===== src/rtl/clock_sync_multi_if.sv =====
// Bus-side signal bundle for clock_sync_multi: raw MCCLK/strobe inputs and the
// qualified edge, timing and strobe outputs seen by the bus-cycle state machine.
interface clock_sync_multi_if #(
    parameter int NUM_STROBES = 3,
    parameter int DW          = 6,
    parameter int CNT_W       = 5
);
    logic                   MCCLK;
    logic [NUM_STROBES-1:0] STROBE_N;
    logic [DW-1:0]          DELAY_SEL;
    logic                   MCCLK_RISING;
    logic                   MCCLK_FALLING;
    logic                   MCCLK_FALLING_EARLY;
    logic [CNT_W-1:0]       PHASE;
    logic [CNT_W-1:0]       PERIOD;
    logic                   LOCKED;
    logic [NUM_STROBES-1:0] STROBE_LATCH;

    modport master (
        output MCCLK, STROBE_N, DELAY_SEL,
        input  MCCLK_RISING, MCCLK_FALLING, MCCLK_FALLING_EARLY,
        input  PHASE, PERIOD, LOCKED, STROBE_LATCH
    );

    modport slave (
        input  MCCLK, STROBE_N, DELAY_SEL,
        output MCCLK_RISING, MCCLK_FALLING, MCCLK_FALLING_EARLY,
        output PHASE, PERIOD, LOCKED, STROBE_LATCH
    );
endinterface


===== src/rtl/clock_sync_multi.sv =====
// MCCLK synchroniser with edge strobes, period measurement, lock and early-fall
// prediction, plus per-channel strobe qualification. Optional: CLKSYNC_GLITCH_FILTER_EN.
module clock_sync_multi #(
    parameter int SYNC_STAGES = 2,
    parameter int NUM_STROBES = 3,
    parameter int MAX_DELAY   = 32,
    parameter int DW          = 6,
    parameter int CNT_W       = 5,
    parameter int EARLY       = 2,
    parameter int LOCK_COUNT  = 4
) (
    input  logic              SYSCLK,
    input  logic              RESET_N,
    clock_sync_multi_if.slave bus
);
    localparam int WARM    = SYNC_STAGES + 1;
    localparam int WARM_W  = $clog2(WARM + 1);
    localparam int MATCH_W = $clog2(LOCK_COUNT + 1);
    localparam logic [CNT_W-1:0]   PHASE_MAX = '1;
    localparam logic [DW-1:0]      DMAX      = DW'(MAX_DELAY);
    localparam logic [MATCH_W-1:0] MATCH_MAX = MATCH_W'(LOCK_COUNT);

    // MCCLK path state
    logic [SYNC_STAGES-1:0] sync_q, sync_d;
    logic                   hist_q, hist_d;
    logic [WARM_W-1:0]      warm_q, warm_d;
    logic                   rise_q, rise_d;
    logic                   fall_q, fall_d;
    logic                   early_q, early_d;
    logic [CNT_W-1:0]       phase_q, phase_d;
    logic [CNT_W-1:0]       period_q, period_d;
    logic                   valid_q, valid_d;
    logic [MATCH_W-1:0]     match_q, match_d;
    logic                   locked_q, locked_d;

    logic                   warm_done;
    logic                   sat;
    logic                   close;
    logic [CNT_W:0]         new_w, old_w;

    // Strobe path state
    logic [MAX_DELAY-1:0]   dly_q [NUM_STROBES];
    logic [MAX_DELAY-1:0]   dly_d [NUM_STROBES];
    logic [NUM_STROBES-1:0] latch_q, latch_d;
    logic [NUM_STROBES-1:0] win_hi;
    logic [DW-1:0]          d_eff;

    always_comb begin
        // NOTE: every signal driven here gets a default first so no path leaves
        // a value unassigned and no latch is inferred.
        sync_d    = {sync_q[SYNC_STAGES-2:0], bus.MCCLK};
        hist_d    = sync_q[SYNC_STAGES-1];
        warm_done = (warm_q == WARM_W'(WARM));
        warm_d    = warm_done ? warm_q : warm_q + WARM_W'(1);
        rise_d    = warm_done &  sync_q[SYNC_STAGES-1] & ~hist_q;
        fall_d    = warm_done & ~sync_q[SYNC_STAGES-1] &  hist_q;

        phase_d   = phase_q;
        if (fall_d) begin
            phase_d = '0;
        end else if (phase_q != PHASE_MAX) begin
            phase_d = phase_q + CNT_W'(1);
        end
        sat = !fall_d && (phase_d == PHASE_MAX);

        period_d = period_q;
        valid_d  = valid_q;
        match_d  = match_q;
        if (fall_d) begin
            valid_d = 1'b1;
            // A saturated PHASE already dropped valid, so the wrap of PHASE+1 never lands here.
            period_d = valid_q ? phase_q + CNT_W'(1) : '0;
        end

        new_w = {1'b0, period_d};
        old_w = {1'b0, period_q};
        close = (new_w <= old_w + (CNT_W+1)'(1)) && (old_w <= new_w + (CNT_W+1)'(1));

        if (fall_d) begin
            if (period_d != '0 && close) begin
                match_d = (match_q == MATCH_MAX) ? match_q : match_q + MATCH_W'(1);
            end else begin
                match_d = '0;
            end
        end else if (sat) begin
            valid_d = 1'b0;
            match_d = '0;
        end

        locked_d = (match_d == MATCH_MAX);
        // Evaluated on next-state values so the pulse lines up with the PHASE it names.
        early_d  = locked_d && (period_d > CNT_W'(EARLY)) &&
                   (phase_d == period_d - CNT_W'(EARLY));
    end

    always_comb begin
        d_eff   = (bus.DELAY_SEL > DMAX) ? DMAX : bus.DELAY_SEL;
        win_hi  = '0;
        latch_d = '0;
        for (int i = 0; i < NUM_STROBES; i++) begin
            dly_d[i] = {dly_q[i][MAX_DELAY-2:0], bus.STROBE_N[i]};
            for (int j = 0; j < MAX_DELAY; j++) begin
`ifdef CLKSYNC_GLITCH_FILTER_EN
                if (DW'(j) < d_eff) begin
                    win_hi[i] = win_hi[i] | dly_q[i][j];
                end
`else
                if (DW'(j + 1) == d_eff) begin
                    win_hi[i] = dly_q[i][j];
                end
`endif
            end
            latch_d[i] = ~(bus.STROBE_N[i] | win_hi[i]);
        end
    end

    // NOTE: sequential state uses non-blocking assignments only, so every
    // register samples the pre-edge values computed above.
    always_ff @(negedge SYSCLK or negedge RESET_N) begin
        if (!RESET_N) begin
            sync_q   <= '0;
            hist_q   <= 1'b0;
            warm_q   <= '0;
            rise_q   <= 1'b0;
            fall_q   <= 1'b0;
            early_q  <= 1'b0;
            phase_q  <= '0;
            period_q <= '0;
            valid_q  <= 1'b0;
            match_q  <= '0;
            locked_q <= 1'b0;
            latch_q  <= '0;
            // NOTE: the delay lines are reset on purpose: filling them with idle
            // ones is what blocks qualification for d cycles after release.
            for (int i = 0; i < NUM_STROBES; i++) begin
                dly_q[i] <= '1;
            end
        end else begin
            sync_q   <= sync_d;
            hist_q   <= hist_d;
            warm_q   <= warm_d;
            rise_q   <= rise_d;
            fall_q   <= fall_d;
            early_q  <= early_d;
            phase_q  <= phase_d;
            period_q <= period_d;
            valid_q  <= valid_d;
            match_q  <= match_d;
            locked_q <= locked_d;
            latch_q  <= latch_d;
            for (int i = 0; i < NUM_STROBES; i++) begin
                dly_q[i] <= dly_d[i];
            end
        end
    end

    assign bus.MCCLK_RISING        = rise_q;
    assign bus.MCCLK_FALLING       = fall_q;
    assign bus.MCCLK_FALLING_EARLY = early_q;
    assign bus.PHASE               = phase_q;
    assign bus.PERIOD              = period_q;
    assign bus.LOCKED              = locked_q;
    assign bus.STROBE_LATCH        = latch_q;
endmodule


===== src/flat_wrapper.sv =====
// flat-port wrapper written by rule: the top's interface ports become plain ports
module clock_sync_multi_flat 
#(
    parameter int SYNC_STAGES = 2,
    parameter int NUM_STROBES = 3,
    parameter int MAX_DELAY   = 32,
    parameter int DW          = 6,
    parameter int CNT_W       = 5,
    parameter int EARLY       = 2,
    parameter int LOCK_COUNT  = 4
)
  (SYSCLK, RESET_N, bus_MCCLK, bus_STROBE_N, bus_DELAY_SEL, bus_MCCLK_RISING, bus_MCCLK_FALLING, bus_MCCLK_FALLING_EARLY, bus_PHASE, bus_PERIOD, bus_LOCKED, bus_STROBE_LATCH);
  clock_sync_multi_if #(.NUM_STROBES(NUM_STROBES), .DW(DW), .CNT_W(CNT_W)) bus_i ();
  input  logic SYSCLK;
  input  logic RESET_N;
  input wire logic [$bits(bus_i.MCCLK)-1:0] bus_MCCLK;
  input wire logic [$bits(bus_i.STROBE_N)-1:0] bus_STROBE_N;
  input wire logic [$bits(bus_i.DELAY_SEL)-1:0] bus_DELAY_SEL;
  output wire logic [$bits(bus_i.MCCLK_RISING)-1:0] bus_MCCLK_RISING;
  output wire logic [$bits(bus_i.MCCLK_FALLING)-1:0] bus_MCCLK_FALLING;
  output wire logic [$bits(bus_i.MCCLK_FALLING_EARLY)-1:0] bus_MCCLK_FALLING_EARLY;
  output wire logic [$bits(bus_i.PHASE)-1:0] bus_PHASE;
  output wire logic [$bits(bus_i.PERIOD)-1:0] bus_PERIOD;
  output wire logic [$bits(bus_i.LOCKED)-1:0] bus_LOCKED;
  output wire logic [$bits(bus_i.STROBE_LATCH)-1:0] bus_STROBE_LATCH;
  assign bus_i.MCCLK = bus_MCCLK;
  assign bus_i.STROBE_N = bus_STROBE_N;
  assign bus_i.DELAY_SEL = bus_DELAY_SEL;
  assign bus_MCCLK_RISING = bus_i.MCCLK_RISING;
  assign bus_MCCLK_FALLING = bus_i.MCCLK_FALLING;
  assign bus_MCCLK_FALLING_EARLY = bus_i.MCCLK_FALLING_EARLY;
  assign bus_PHASE = bus_i.PHASE;
  assign bus_PERIOD = bus_i.PERIOD;
  assign bus_LOCKED = bus_i.LOCKED;
  assign bus_STROBE_LATCH = bus_i.STROBE_LATCH;
  clock_sync_multi #(.SYNC_STAGES(SYNC_STAGES), .NUM_STROBES(NUM_STROBES), .MAX_DELAY(MAX_DELAY), .DW(DW), .CNT_W(CNT_W), .EARLY(EARLY), .LOCK_COUNT(LOCK_COUNT)) u_core (.SYSCLK(SYSCLK), .RESET_N(RESET_N), .bus(bus_i));
endmodule

===== config.mk =====
export PLATFORM = ihp-sg13g2
export DESIGN_NAME = clock_sync_multi_flat
export DESIGN_NICKNAME = d
export VERILOG_FILES = /design/src/rtl/clock_sync_multi_if.sv /design/src/rtl/clock_sync_multi.sv /design/src/flat_wrapper.sv
export SDC_FILE = /design/constraint.sdc
export NUM_CORES = 1
export LEC_CHECK = 0
export BUFFER_PORTS_ARGS = -buffer_cell sg13g2_buf_4
export CAP_MARGIN = 20
export CORE_MARGIN = 25
export CORE_UTILIZATION = 53
export DETAILED_ROUTE_END_ITERATION = 10
export HOLD_SLACK_MARGIN = 0.15
export MAX_ROUTING_LAYER = Metal4
export PLACE_DENSITY = 0.77
export SKIP_CTS_REPAIR_TIMING = 1
export SYNTH_ARGS = -nofsm -noshare
export SYNTH_HDL_FRONTEND = slang
export SYNTH_SLANG_ARGS = --single-unit

===== constraint.sdc =====
create_clock -name SYSCLK -period 1.6 [get_ports SYSCLK]
set_clock_uncertainty 0.15 [all_clocks]
set_input_delay 0.16 -clock SYSCLK [delete_from_list [all_inputs] [get_ports SYSCLK]]
set_output_delay 0.16 -clock SYSCLK [all_outputs]
set_load 0.1 [all_outputs]

; After elaboration in Yosys (flattened, before gate mapping)
; Cells that the tools add are included.
[word_totals]
latch_bits = 0
out_inout_bits = 17
romBits = 0
mem_bits_rw = 0
memories = 0
regBits = 122
[classes]
magnitude_cmp = 4
n_div = 0
muxes = 108
n_shift = 0
add_sub_neg = 6
eq_ne = 38
n_reduce_logical = 7
bitwise = 12
mul = 0
[ops]
columns = cell, count
row1 = 1-bit two-way mux, 99
row2 = "5-bit by 6-bit == test with 1-bit output, first input constant", 16
row3 = "4-bit by 6-bit == test with 1-bit output, first input constant", 8
row4 = "3-bit by 6-bit == test with 1-bit output, first input constant", 4
row5 = 5-bit two-way mux, 4
row6 = "5-bit by 1-bit adder with 6-bit output, second input constant", 2
row7 = "2-bit by 6-bit == test with 1-bit output, first input constant", 2
row8 = 5-bit by 6-bit less-or-equal comparator with 1-bit output, 2
row9 = 3-bit two-way mux, 4
row10 = "1-bit by 6-bit == test with 1-bit output, first input constant", 1
row11 = "3-bit == test, second input constant", 2
row12 = "6-bit == test, first input constant", 1
row13 = "6-bit greater-than comparator, second input constant", 1
row14 = 6-bit two-way mux, 1
row15 = "5-bit by 1-bit adder with 5-bit output, second input constant", 1
row16 = 5-bit == test, 1
row17 = "5-bit == test, second input constant", 1
row18 = "5-bit by 2-bit greater-than comparator with 1-bit output, second input constant", 1
row19 = 1-bit logical AND, 5
row20 = "5-bit != test, second input constant", 1
row21 = 1-bit inverter, 5
row22 = 5-bit nonzero test, 1
row23 = "5-bit by 2-bit subtractor with 5-bit output, second input constant", 1
row24 = 1-bit AND, 4
row25 = 5 further kinds, 7

; Logic depth before layout (Yosys ltp)
; Gate-level depths: netlist of the first run.
[depth]
ltp_word = 37
depth_mapped = 10
depth_no_buf = 9

==> metrics.sh, run 1 <==
REQUIRED_TIME_OF_THE_CRITICAL_PATH_NS=2.52
TIMING.MAX_CAP.VIOLATIONS=0
IO_PINS=29
CLOCKBUFFERDEPTH=3
MAX_FREQ_GHz=0.504
GRT_OVERFLOW_TOTAL=0
CTSHTREEMAXLEVEL=5
TMIN_FINAL_NS=1.98
VERT_DIE_DIM_UM=182
FINALHOLDVIOLCOUNT=0
DRTANTENNAVIOLNETS=0
AVG_SYNTHESIZED_CELL_AREA_UM2=19.0
VIA_COUNT=6508
WORST_PATH_MOST_REPEATED_CELL='buf_2'
DETAILED_PLACE_HPWL_UM=13500
GROUTE.USAGE.OVERALL=0.114
TIMING.CRITICAL_PATH.FANOUT_MAX=6
TIMING.FINAL.MAX_SLEW_VIOLATIONS=0
CRIT_ARRIVAL_NS=2.91
YS_WARN_COUNT=1
SYNTH_SEQ_CELLS=122
R2R-START='u_core.valid_q$_DFF_NN0_'
ROUTED_VIA_DENSITY=6.79
DESIGN.CORE.AREA_MM2=0.0170
CP-END-KIND='register'
CLOCK_TREE.ROOT_CELL='buf_4'
TIMING.CRITICAL_PATH.FROM='u_core.valid_q$_DFF_NN0_'
SYNTH_TOP_AREA_FRAC=0.643
AVGROUTEDWIREPERCELL_UM=33.2
FINAL_LAYOUT_SIZE_SUFFIX_GT1_FRAC=0.189
CLOCK_TREE_FROM_TRITONCTS='done'
CLKTRANSATPATHREGS_NS=0.06
CELL_TAKING_THE_MOST_AREA_AFTER_SYNTHESIS='dfrbpq_1'
WORST_IR_DROP_VDD_uV=6330
GRT_USE_METAL4=0.000804
LAYOUT_COMMONEST_CELL='inv_1'
FIN_CRIT_SH=1.24
WORST_PATH_LARGEST_CELL_DELAY_NS=0.29
SYNTHESIS.NETS=502
GROUTE.LAYER.METAL3.USAGE=0.112
GLOBAL_ROUTE_WIRE_LENGTH_BEFORE_REPAIR_UM=32200
ANTENNA_CELLS_INSERTED=0
CTS_SINKS=122
FINAL_CRITICAL_PATH_SETUP_SLACK_NS=-0.382
TAP_CELLS=0
GRT_MAX_DEGREE=17
GRT_USE_METAL2=0.231
SYNTH-SEQ-AREA-SHARE=0.643
DESIGN_POWER_TOTAL_W=0.0103
TOP_USAGE_LAYER='Metal2'
RUN_STATUS='finished, violations left'
GP_ROUTABILITY_CONGESTION=0.612
GRT_ANTENNA_BEFORE_REPAIR=0
WORST_SLEW_PIN_SLEW_NS=0.323
DETAILEDROUTE.FIRSTPASSITERATIONCOUNT=5
POST_SYNTH_MAIN_AREA_CONTRIBUTORS='dfrbpq_1, nor2_1, o21ai_1'
WORST_SETUP_PATH_START_KIND='register'
TIMING_WORST_SETUP_PATH_TYPE='reg -> reg'
HP-CLASS='reg -> reg'
TOTAL_LEAKAGE_POWER_nW=303
ROUTED_WL_UM=31800
IO_BUFFER_COUNT=28
DIE_AREA_MM2=0.0333
DRT-INITIAL-DRC-COUNT=771
SETUP_VIOL=25
CLOCK_LATENCY_NS=0.45
FIRST_GLOBAL_VIAS=4827
INITIAL_UTILIZATION=0.548
DRT_DRC_VIOLATIONS_LEFT=0
TRITONCTS.NUM_BUFFERS=49
VIOLATED_CHECKS='fanout limit, setup timing'
CELL_AREA_SYNTH_MM2=0.00930
NUM_ROWS=34
FINALNETCOUNT=966
CRIT_PATH_TOP_DELAY_CELL='dfrbpq_1'
FINALCOREUTILIZATION=0.891
RELSLEWSLACK=0.871
GRT_SETUP_UNREPAIRED='true'
DIE_WIDTH_UM=182
SYNTH_CELL_TYPES=34
HOLD-WORST-SLACK_NS=0.0420
CRIT_PATH_CELL_TRACE='inv_1 > buf_1 > nor3_1 > buf_2 > a21oi_1 > a22oi_1 > a22oi_1 > nor4_2 > buf_2 > buf_2 > a21oi_2 > nor3_2'
FANOUT_VIOLATIONS=1
MIN_FROM='u_core.sync_q[0]$_DFF_NN0_'
LAYOUT-AREA-OVERHEAD-VS-SYNTH_PCT=62.6
POWER_PER_CELL_AREA_mW_PER_MM2=681
POSTSYNTHCELLCOUNT=490
MOSTFREQUENTLAYOUTCELLS='inv_1, buf_1, dfrbpq_1'
==> registers in the layout (all words and copies together), names as in the netlist, 2 cells and up <==
signal / count
u_core.dly_q: 3
u_core.dly_d: 93
u_core.match_q: 3
u_core.bus.PHASE: 5
u_core.sync_q: 2
u_core.warm_q: 2
u_core.bus.STROBE_LATCH: 3
u_core.bus.PERIOD: 5
==> critical path: cells and delay by family (launching register included) <==
kind            cells  cell delay (ns)
buf+inv             5             0.59
simple gates        3             0.42
flops               1             0.29
compound gates      4             0.39
==> cell families after synthesis <==
logic type	count (synthesis)	synth area share
AOI/OAI and AO/OA	78	0.0814
and+or+nand+nor	237	0.219
buffers and inverters	37	0.0277
xor gates and xnor gates	5	0.00781
DFF	122	0.643
muxes	11	0.0217
==> final cells by class <==
class | instances | area, um2
inverters | 21 | 129
clock inverters | 128 | 697
clock buffers | 49 | 856
repair buffers | 307 | 4200
fillers | 392 | 1850
flip-flops and latches | 122 | 6000
multi-input cells | 331 | 3230
==> per-stage QoR <==
step           setup WS (ns)  area, um2  setup TNS [ns]  instances
2_1_floorplan         -0.374       9460           -2.21        490
3_3_place_gp          -0.547      11100           -2.30        658
3_5_place_dp          -0.569      11100           -2.45        658
4_1_cts               -0.457      12700           -6.95        834
5_1_grt               -0.535      15100           -8.80        958
6_report              -0.382      15100           -7.03        958
==> layer usage <==
metal   routed length (um)  up-vias
Metal3               11300      703
Metal4                5230        0
Metal1                   -     2711
Metal2               15300     3094
Metal5                   0        -
==> cell usage after synthesis (all sizes together) <==
master,n
and2,6
nand4,8
nor3,20
nor2b,10
nor2,94
or2,16
o21ai,44
a221oi,4
a21o,2
nand3b,2
nor4,17
nand2,32
xnor2,2
or3,5
nand3,7
and4,2
and3,2
inv,22
mux2,11
a22oi,8
nand2b,16
buf,15
dfrbpq,122
a21oi,20
xor2,3
==> power breakdown <==
| part | total (W) | internal, W | switching [W] |
|---|---|---|---|
| combinational | 0.00227 | 0.00108 | 0.00119 |
| sequential | 0.00451 | 0.00434 | 0.000174 |
| clock | 0.00351 | 0.00174 | 0.00177 |
==> path summary, 6_finish.rpt <==
kind | depth (start not counted) | endpoint | slack (ns)
min in group asynchronous | 2 | u_core.dly_d[77]$_DFF_NN1_ | 0.72
max in group asynchronous | 3 | u_core.dly_d[45]$_DFF_NN1_ | 0.38
worst min-delay path | 0 | u_core.sync_q[1]$_DFF_NN0_ | 0.04
worst min register to register | 0 | u_core.sync_q[1]$_DFF_NN0_ | 0.04
worst max-delay path | 12 | u_core.bus.MCCLK_FALLING_EARLY$_DFF_NN0_ | -0.38
worst max register to register | 12 | u_core.bus.MCCLK_FALLING_EARLY$_DFF_NN0_ | -0.38
(Power assumes the default switching activity.)
==> run 2, diff against run 1 <==
RECOVER_POWER = 25   (was default)
==> run 2 against run 1 <==
Effect of this change:
- sequential cell count is the same
- die area stayed put
- critical path depth fell by 2
- clock power about the same
- the run still ends with fanout limit, setup timing unresolved
==> metrics.sh, run 2 (synthesis gave the netlist of run 1 again) <==
MIN_FROM='u_core.sync_q[0]$_DFF_NN0_'
MOSTFREQUENTLAYOUTCELLS='inv_1, buf_1, dfrbpq_1'
TOTAL_LEAKAGE_POWER_nW=303  # about the same
CTSHTREEMAXLEVEL=5  # unchanged
DRT_DRC_VIOLATIONS_LEFT=0  # unchanged
AVGROUTEDWIREPERCELL_UM=33.2  # about the same
WORST_R2R_PATH_DEPTH=12  # unchanged
ANTENNA_CELLS_INSERTED=0  # unchanged
POWER_SWITCHING_SHARE=0.304  # about the same
ROUTED_WL_UM=31800  # about the same
LAYOUT_COMMONEST_CELL='inv_1'
WHS_ENDPOINT='u_core.sync_q[1]$_DFF_NN0_'
LARGEST_REGISTER_FF_COUNT=93  # unchanged
FIRST_GLOBAL_VIAS=4827  # unchanged
R2R-START='u_core.valid_q$_DFF_NN0_'
FINISH.CELL_COUNT_WITHOUT_FILLERS=958  # unchanged
SEQ_POWER_SHARE=0.438  # about the same
REGISTER_AREA_MM2=0.00600  # unchanged
VIOLATED_CHECKS='fanout limit, setup timing'
REQUIRED_TIME_OF_THE_CRITICAL_PATH_NS=0.89  # -1.63 ns
GRT_OVERFLOW_TOTAL=0  # unchanged
REG2REG_TO='u_core.bus.MCCLK_FALLING_EARLY$_DFF_NN0_'
CLOCK_LATENCY_NS=0.45  # about the same
MAX_FREQ_GHz=0.507  # +0.60%
WORST_IR_DROP_VDD_uV=6310  # -0.39%
DRTANTENNAVIOLNETS=0  # unchanged
TOTALNEGATIVESETUPSLACK_NS=-6.99  # +0.0415 ns
TRITONCTS.NUM_BUFFERS=49  # unchanged
GRT_ANTENNA_BEFORE_REPAIR=0  # unchanged
CRIT_ARRIVAL_NS=1.27  # -1.64 ns
FINAL.FILL_COUNT=392  # unchanged
DESIGN.CORE.AREA_MM2=0.0170  # unchanged
CLOCK_TREE.ROOT_CELL='buf_4'
TIMING.MAX_CAP.VIOLATIONS=0  # unchanged
TIMING.CRITICAL_PATH.FANOUT_MAX=7  # +1
NUM_ROWS=34  # unchanged
ROUTED_VIA_DENSITY=6.76  # -0.43%
TIMING_WORST_SETUP_PATH_TYPE='in -> reg'
RUN_STATUS='finished, violations left'
VERT_DIE_DIM_UM=182  # unchanged
IO_BUFFER_COUNT=28  # unchanged
POWER_PER_CELL_AREA_mW_PER_MM2=681  # about the same
CLKTRANSATPATHREGS_NS=0.04  # -0.02 ns
SWITCHING_POWER_W=0.00313  # +0.13%
CLOCKBUFFERDEPTH=3  # unchanged
GROUTE.USAGE.OVERALL=0.114  # unchanged
DIE_AREA_MM2=0.0333  # unchanged
SETUP_VIOL=25  # unchanged
VIA_COUNT=6480  # -0.43%
TIMING.FINAL.MAX_SLEW_VIOLATIONS=0  # unchanged
GP_ROUTABILITY_CONGESTION=0.612  # unchanged
TIMING.CRITICAL_PATH.FROM='bus_DELAY_SEL[5]'
GLOBAL_ROUTE_WIRE_LENGTH_BEFORE_REPAIR_UM=32200  # unchanged
TMIN_FINAL_NS=1.98  # +0.000351 ns
CP-END-KIND='register'
FIN_CRIT_SH=1.24  # about the same
TAP_CELLS=0  # unchanged
FANOUT_VIOLATIONS=1  # unchanged
REG2REG_SLACK_NS=-0.37  # about the same
DETAILEDROUTE.FIRSTPASSITERATIONCOUNT=4  # -1
IO_PINS=29  # unchanged
COMB_POWER_SHARE=0.220  # about the same
RELSLEWSLACK=0.871  # about the same
CTS_SINKS=122  # unchanged
P_INT_W=0.00716  # about the same
GRT_SETUP_UNREPAIRED='true'
INITIAL_UTILIZATION=0.548  # unchanged
LAYOUT-AREA-OVERHEAD-VS-SYNTH_PCT=62.6  # unchanged
GRT_MAX_DEGREE=17  # unchanged
CLOCK_TREE_FROM_TRITONCTS='done'
MULTI_INPUT_AREA_MM2=0.00323  # unchanged
DIE_WIDTH_UM=182  # unchanged
FINALHOLDVIOLCOUNT=0  # unchanged
WORST_SETUP_PATH_START_KIND='input pin'
DRT-INITIAL-DRC-COUNT=754  # -2.2%
FINALNETCOUNT=966  # unchanged
CLOCK_POWER_SHARE=0.342  # about the same
WORST_SLEW_PIN_SLEW_NS=0.323  # -0.0000303 ns
WORST_HOLD_PATH.NUM_CELLS=0  # unchanged
DETAILED_PLACE_HPWL_UM=13500  # unchanged
FINAL_CRITICAL_PATH_SETUP_SLACK_NS=-0.383  # -0.000351 ns
NUMPLACEDINSTANCES=658  # unchanged
HP-CLASS='reg -> reg'
FINAL_LAYOUT_SIZE_SUFFIX_GT1_FRAC=0.188  # -0.00104
==> run 2: cell types whose count changed in the layout (fill, tap and decap cells not counted), sizes merged <==
cell         change
buf              -1
dlygate4sd2      +1
==> run 2: per-layer routing <==
metal	GRT usage	vias to the layer above	wire length (um)
Metal1	-	2710	-
Metal2	0.231	3080	15400
Metal3	0.112	690	11300
Metal4	0.000804	0	5070
Metal5	-	-	0
==> run 2: area by class of cell <==
cell class	count	area share
clock inverter	128	0.0461
sequential	122	0.397
multi-input combinational	331	0.214
timing repair buffer	307	0.278
inverter	21	0.00852
clock buffer	49	0.0567
==> run 2: power by group through the flow <==
stage,combinational (W),clock [W],sequential [W]
6_report,0.00227,0.00352,0.00451
3_5_place_dp,0.00155,0.000328,0.00451
2_1_floorplan,0.000696,0.000328,0.00477
5_1_grt,0.00238,0.00376,0.00453
4_1_cts,0.00156,0.00312,0.00448
3_3_place_gp,0.00150,0.000328,0.00450
==> run 2: worst max-delay path: stages <==
cell,delay (ns)
buf_16,0.06
buf_8,0.07
a21oi_2,0.13
buf_1,0.12
nor2_1,0.07
nor3_2,0.08
nor2_1,0.06
a21oi_1,0.09
nand4_1,0.16
nor4_1,0.26
==> run 2: metrics by stage <==
step | utilization | power (W) | hold WS, ns | area (um2) | setup WS, ns
3_3_place_gp | 0.655 | 0.00633 | 0.0338 | 11100 | -0.547
5_1_grt | 0.891 | 0.0107 | 0.0478 | 15100 | -0.535
4_1_cts | 0.746 | 0.00916 | 0.0348 | 12700 | -0.457
6_report | 0.891 | 0.0103 | 0.0396 | 15100 | -0.383
3_5_place_dp | 0.655 | 0.00638 | 0.0361 | 11100 | -0.569
2_1_floorplan | - | 0.00579 | 0.0336 | 9460 | -0.374
==> run 2: worst max path at each step <==
stage / depth (start not counted) / end / slack [ns]
after floorplan: 8 / u_core.bus.STROBE_LATCH[0]$_DFF_NN0_ / -0.37
final: 10 / u_core.bus.STROBE_LATCH[0]$_DFF_NN0_ / -0.38
after global routing: 13 / u_core.bus.MCCLK_FALLING_EARLY$_DFF_NN0_ / -0.54
after global placement: 9 / u_core.bus.STROBE_LATCH[2]$_DFF_NN0_ / -0.55
after CTS: 2 / bus_PHASE[0] / -0.46
after detailed placement: 9 / u_core.bus.STROBE_LATCH[2]$_DFF_NN0_ / -0.57
==> run 3, diff against run 2 <==
SKIP_LAST_GASP = 1   (was default)
==> run 3 against run 2 <==
Effect of this change:
- the flow still finishes with violations (fanout limit, setup timing)
- combinational power down 2%
- critical path depth up 1
- worst setup slack worse by 0.0091 ns
- sequential power about the same
- hold slack better by 0.0047 ns
- non-clock buffer count unchanged
- final cell count unchanged
- clock-buffer cell count unchanged
- sequential share of layout area up 0.091 points
- global-route usage unchanged
- critical endpoint is now u_core.bus.MCCLK_FALLING_EARLY$_DFF_NN0_
- largest cell class unchanged
- highest routed layer unchanged
==> metrics.sh, run 3 (synthesis gave the netlist of run 1 again) <==
RUN_STATUS='finished, violations left'
VIOLATED_CHECKS='fanout limit, setup timing'
LAYOUT_COMMONEST_CELL='inv_1'
WORST_R2R_PATH_DEPTH=11  # -1
MOSTFREQUENTLAYOUTCELLS='inv_1, buf_1, dfrbpq_1'
DETAILEDROUTE.FIRSTPASSITERATIONCOUNT=5  # +1
FINAL_LAYOUT_SIZE_SUFFIX_GT1_FRAC=0.186  # -0.00209
ROUTED_VIA_DENSITY=6.57  # -2.8%
GRT_SETUP_UNREPAIRED='true'
GP_ROUTABILITY_CONGESTION=0.612  # unchanged
CRITICAL_PATH_DEPTH=11  # +1
TIMING.MAX_CAP.VIOLATIONS=0  # unchanged
TIMING.CRITICAL_PATH.FROM='u_core.bus.PHASE[1]$_DFF_NN0_'
HP-CLASS='reg -> reg'
CRITICAL-PATH-TOP-DELAY-FAMILY='compound AO/OA/AOI/OAI gates'
CLOCK_TREE_FROM_TRITONCTS='done'
PLACEMENT_STAGE_WORST_SETUP_SLACK_NS=-0.569  # unchanged
GRT_ANTENNA_BEFORE_REPAIR=0  # unchanged
CLOCK_TREE.ROOT_CELL='buf_4'
LAYOUT-AREA-OVERHEAD-VS-SYNTH_PCT=62.2
VIA_COUNT=6297  # -2.8%
REG2REG_SLACK_NS=-0.39  # -0.02 ns
GRT_MAX_DEGREE=17  # unchanged
WORST_SETUP_PATH_ENDPOINT='u_core.bus.MCCLK_FALLING_EARLY$_DFF_NN0_'
WORST_SETUP_PATH_START_KIND='register'
TMIN_FINAL_NS=1.99  # +0.00913 ns
WIRELENGTH_METAL2_UM=15400  # -0.25%
PLACE_AREA_MM2=0.0111  # unchanged
POST-ROUTE-CELL-AREA_MM2=0.0151  # -0.23%
WORST_PATH_LARGEST_CELL_DELAY_NS=0.25  # about the same
CP-END-KIND='register'
METAL3_LENGTH_UM=11400  # +1.0%
ANTENNA_CELLS_INSERTED=0  # unchanged
CRIT_ARRIVAL_NS=2.92  # +1.65 ns
CLOCK_LATENCY_NS=0.43  # -0.02 ns
WORST_SLEW_PIN_SLEW_NS=0.323  # -0.000242 ns
CLOCKBUFFERDEPTH=3  # unchanged
IO_PINS=29  # unchanged
DRT-INITIAL-DRC-COUNT=785  # +4.1%
CRIT_PATH_CELL_TRACE='buf_8 > and4_2 > mux2_2 > a21oi_2 > a221oi_1 > a22oi_1 > nor4_2 > buf_2 > buf_2 > a21oi_2 > nor3_2'
TOTAL_LEAKAGE_POWER_nW=301  # -0.85%
TIMING_WORST_SETUP_PATH_TYPE='reg -> reg'
AVGROUTEDWIREPERCELL_UM=32.3  # -2.7%
SETUP_VIOL=25  # unchanged
FINAL.FILL_COUNT=402  # +2.6%
IO_BUFFER_COUNT=28  # unchanged
FINALHOLDVIOLCOUNT=0  # unchanged
REQUIRED_TIME_OF_THE_CRITICAL_PATH_NS=2.53  # +1.64 ns
TIMING.CRITICAL_PATH.FANOUT_MAX=6  # -1
MIN_FROM='u_core.sync_q[0]$_DFF_NN0_'
MAX_FREQ_GHz=0.502  # -1.1%
DETAILED_PLACE_HPWL_UM=13500  # unchanged
CLKTRANSATPATHREGS_NS=0.06  # +0.02 ns
TAP_CELLS=0  # unchanged
DRT_DRC_VIOLATIONS_LEFT=0  # unchanged
NUM_ROWS=34  # unchanged
FINALNETCOUNT=966  # unchanged
FIN_CRIT_SH=1.24  # +0.00570
CRIT_PATH_TOP_DELAY_CELL='dfrbpq_2'
GROUTE.USAGE.OVERALL=0.114  # unchanged
WORST_IR_DROP_VDD_uV=7010  # +11%
REG2REG_TO='u_core.bus.MCCLK_FALLING_EARLY$_DFF_NN0_'
GLOBAL_ROUTE_WIRE_LENGTH_BEFORE_REPAIR_UM=32200  # unchanged
DR_WL_METAL4_UM=4140  # -18%
ROUTED_WL_UM=30900  # -2.7%
INITIAL_UTILIZATION=0.548  # unchanged
CTSHTREEMAXLEVEL=5  # unchanged
DRTANTENNAVIOLNETS=0  # unchanged
RELSLEWSLACK=0.871  # about the same
LARGEST_REGISTER_FF_COUNT=93  # unchanged
CTS_SINKS=122  # unchanged
R2R-START='u_core.bus.PHASE[1]$_DFF_NN0_'
DIE_AREA_MM2=0.0333  # unchanged
POWER_PER_CELL_AREA_mW_PER_MM2=679  # -0.32%
FANOUT_VIOLATIONS=1  # unchanged
WORST_HOLD_PATH.NUM_CELLS=0  # unchanged
DIE_WIDTH_UM=182  # unchanged
VERT_DIE_DIM_UM=182  # unchanged
FIRST_GLOBAL_VIAS=4827  # unchanged
TRITONCTS.NUM_BUFFERS=49  # unchanged
TIMING.FINAL.MAX_SLEW_VIOLATIONS=0  # unchanged
GRT_OVERFLOW_TOTAL=0  # unchanged
WORST-PATH-BUF-INV=3  # unchanged
FINAL_CRITICAL_PATH_SETUP_SLACK_NS=-0.392  # -0.00912 ns
DESIGN.CORE.AREA_MM2=0.0170  # unchanged
run 3: changes by cell type in the layout (fill, tap and decap cells not counted):
cell and delta:
buf_8 +1, nor2_2 -2, buf_2 +1, nor2_1 +2, buf_16 -1, buf_4 -1
run 3: cell type report:
type                       count  area [um2]  area share
multi-input combinational    331        3220       0.214
sequential                   122        6000       0.398
inverter                      21         129     0.00854
clock buffer                  49         856      0.0568
timing repair buffer         307        4170       0.277
clock inverter               128         697      0.0462
run 3: power by group:
part	internal (W)	switching (W)
Combinational	0.00107	0.00116
Clock	0.00174	0.00176
Sequential	0.00434	0.000169
run 3: stage by stage:
| step | TNS, ns | cells | total power, W | hold slack, ns | utilization |
|---|---|---|---|---|---|
| CTS | -6.95 | 834 | 0.00916 | 0.0348 | 0.746 |
| detailed placement | -2.45 | 658 | 0.00638 | 0.0361 | 0.655 |
| finish | -6.79 | 958 | 0.0102 | 0.0443 | 0.889 |
| floorplan | -2.21 | 490 | 0.00579 | 0.0336 | - |
| global placement | -2.30 | 658 | 0.00633 | 0.0338 | 0.655 |
| global route | -8.06 | 958 | 0.0106 | 0.0342 | 0.889 |
run 3: worst min path at each step:
| stage | to | slack (ns) |
|---|---|---|
| finish | u_core.sync_q[1]$_DFF_NN0_ | 0.04 |
| CTS | u_core.sync_q[1]$_DFF_NN0_ | 0.03 |
| global route | u_core.sync_q[1]$_DFF_NN0_ | 0.03 |
| detailed placement | u_core.sync_q[1]$_DFF_NN0_ | 0.04 |
| floorplan | u_core.sync_q[1]$_DFF_NN0_ | 0.03 |
| global placement | u_core.sync_q[1]$_DFF_NN0_ | 0.03 |
run 3: per-layer routing:
layer | vias to the layer above | track usage | share of wire
Metal1 | 2717 | - | -
Metal2 | 3008 | 0.231 | 0.50
Metal3 | 572 | 0.112 | 0.37
Metal4 | 0 | 0.000804 | 0.13
Metal5 | - | - | 0
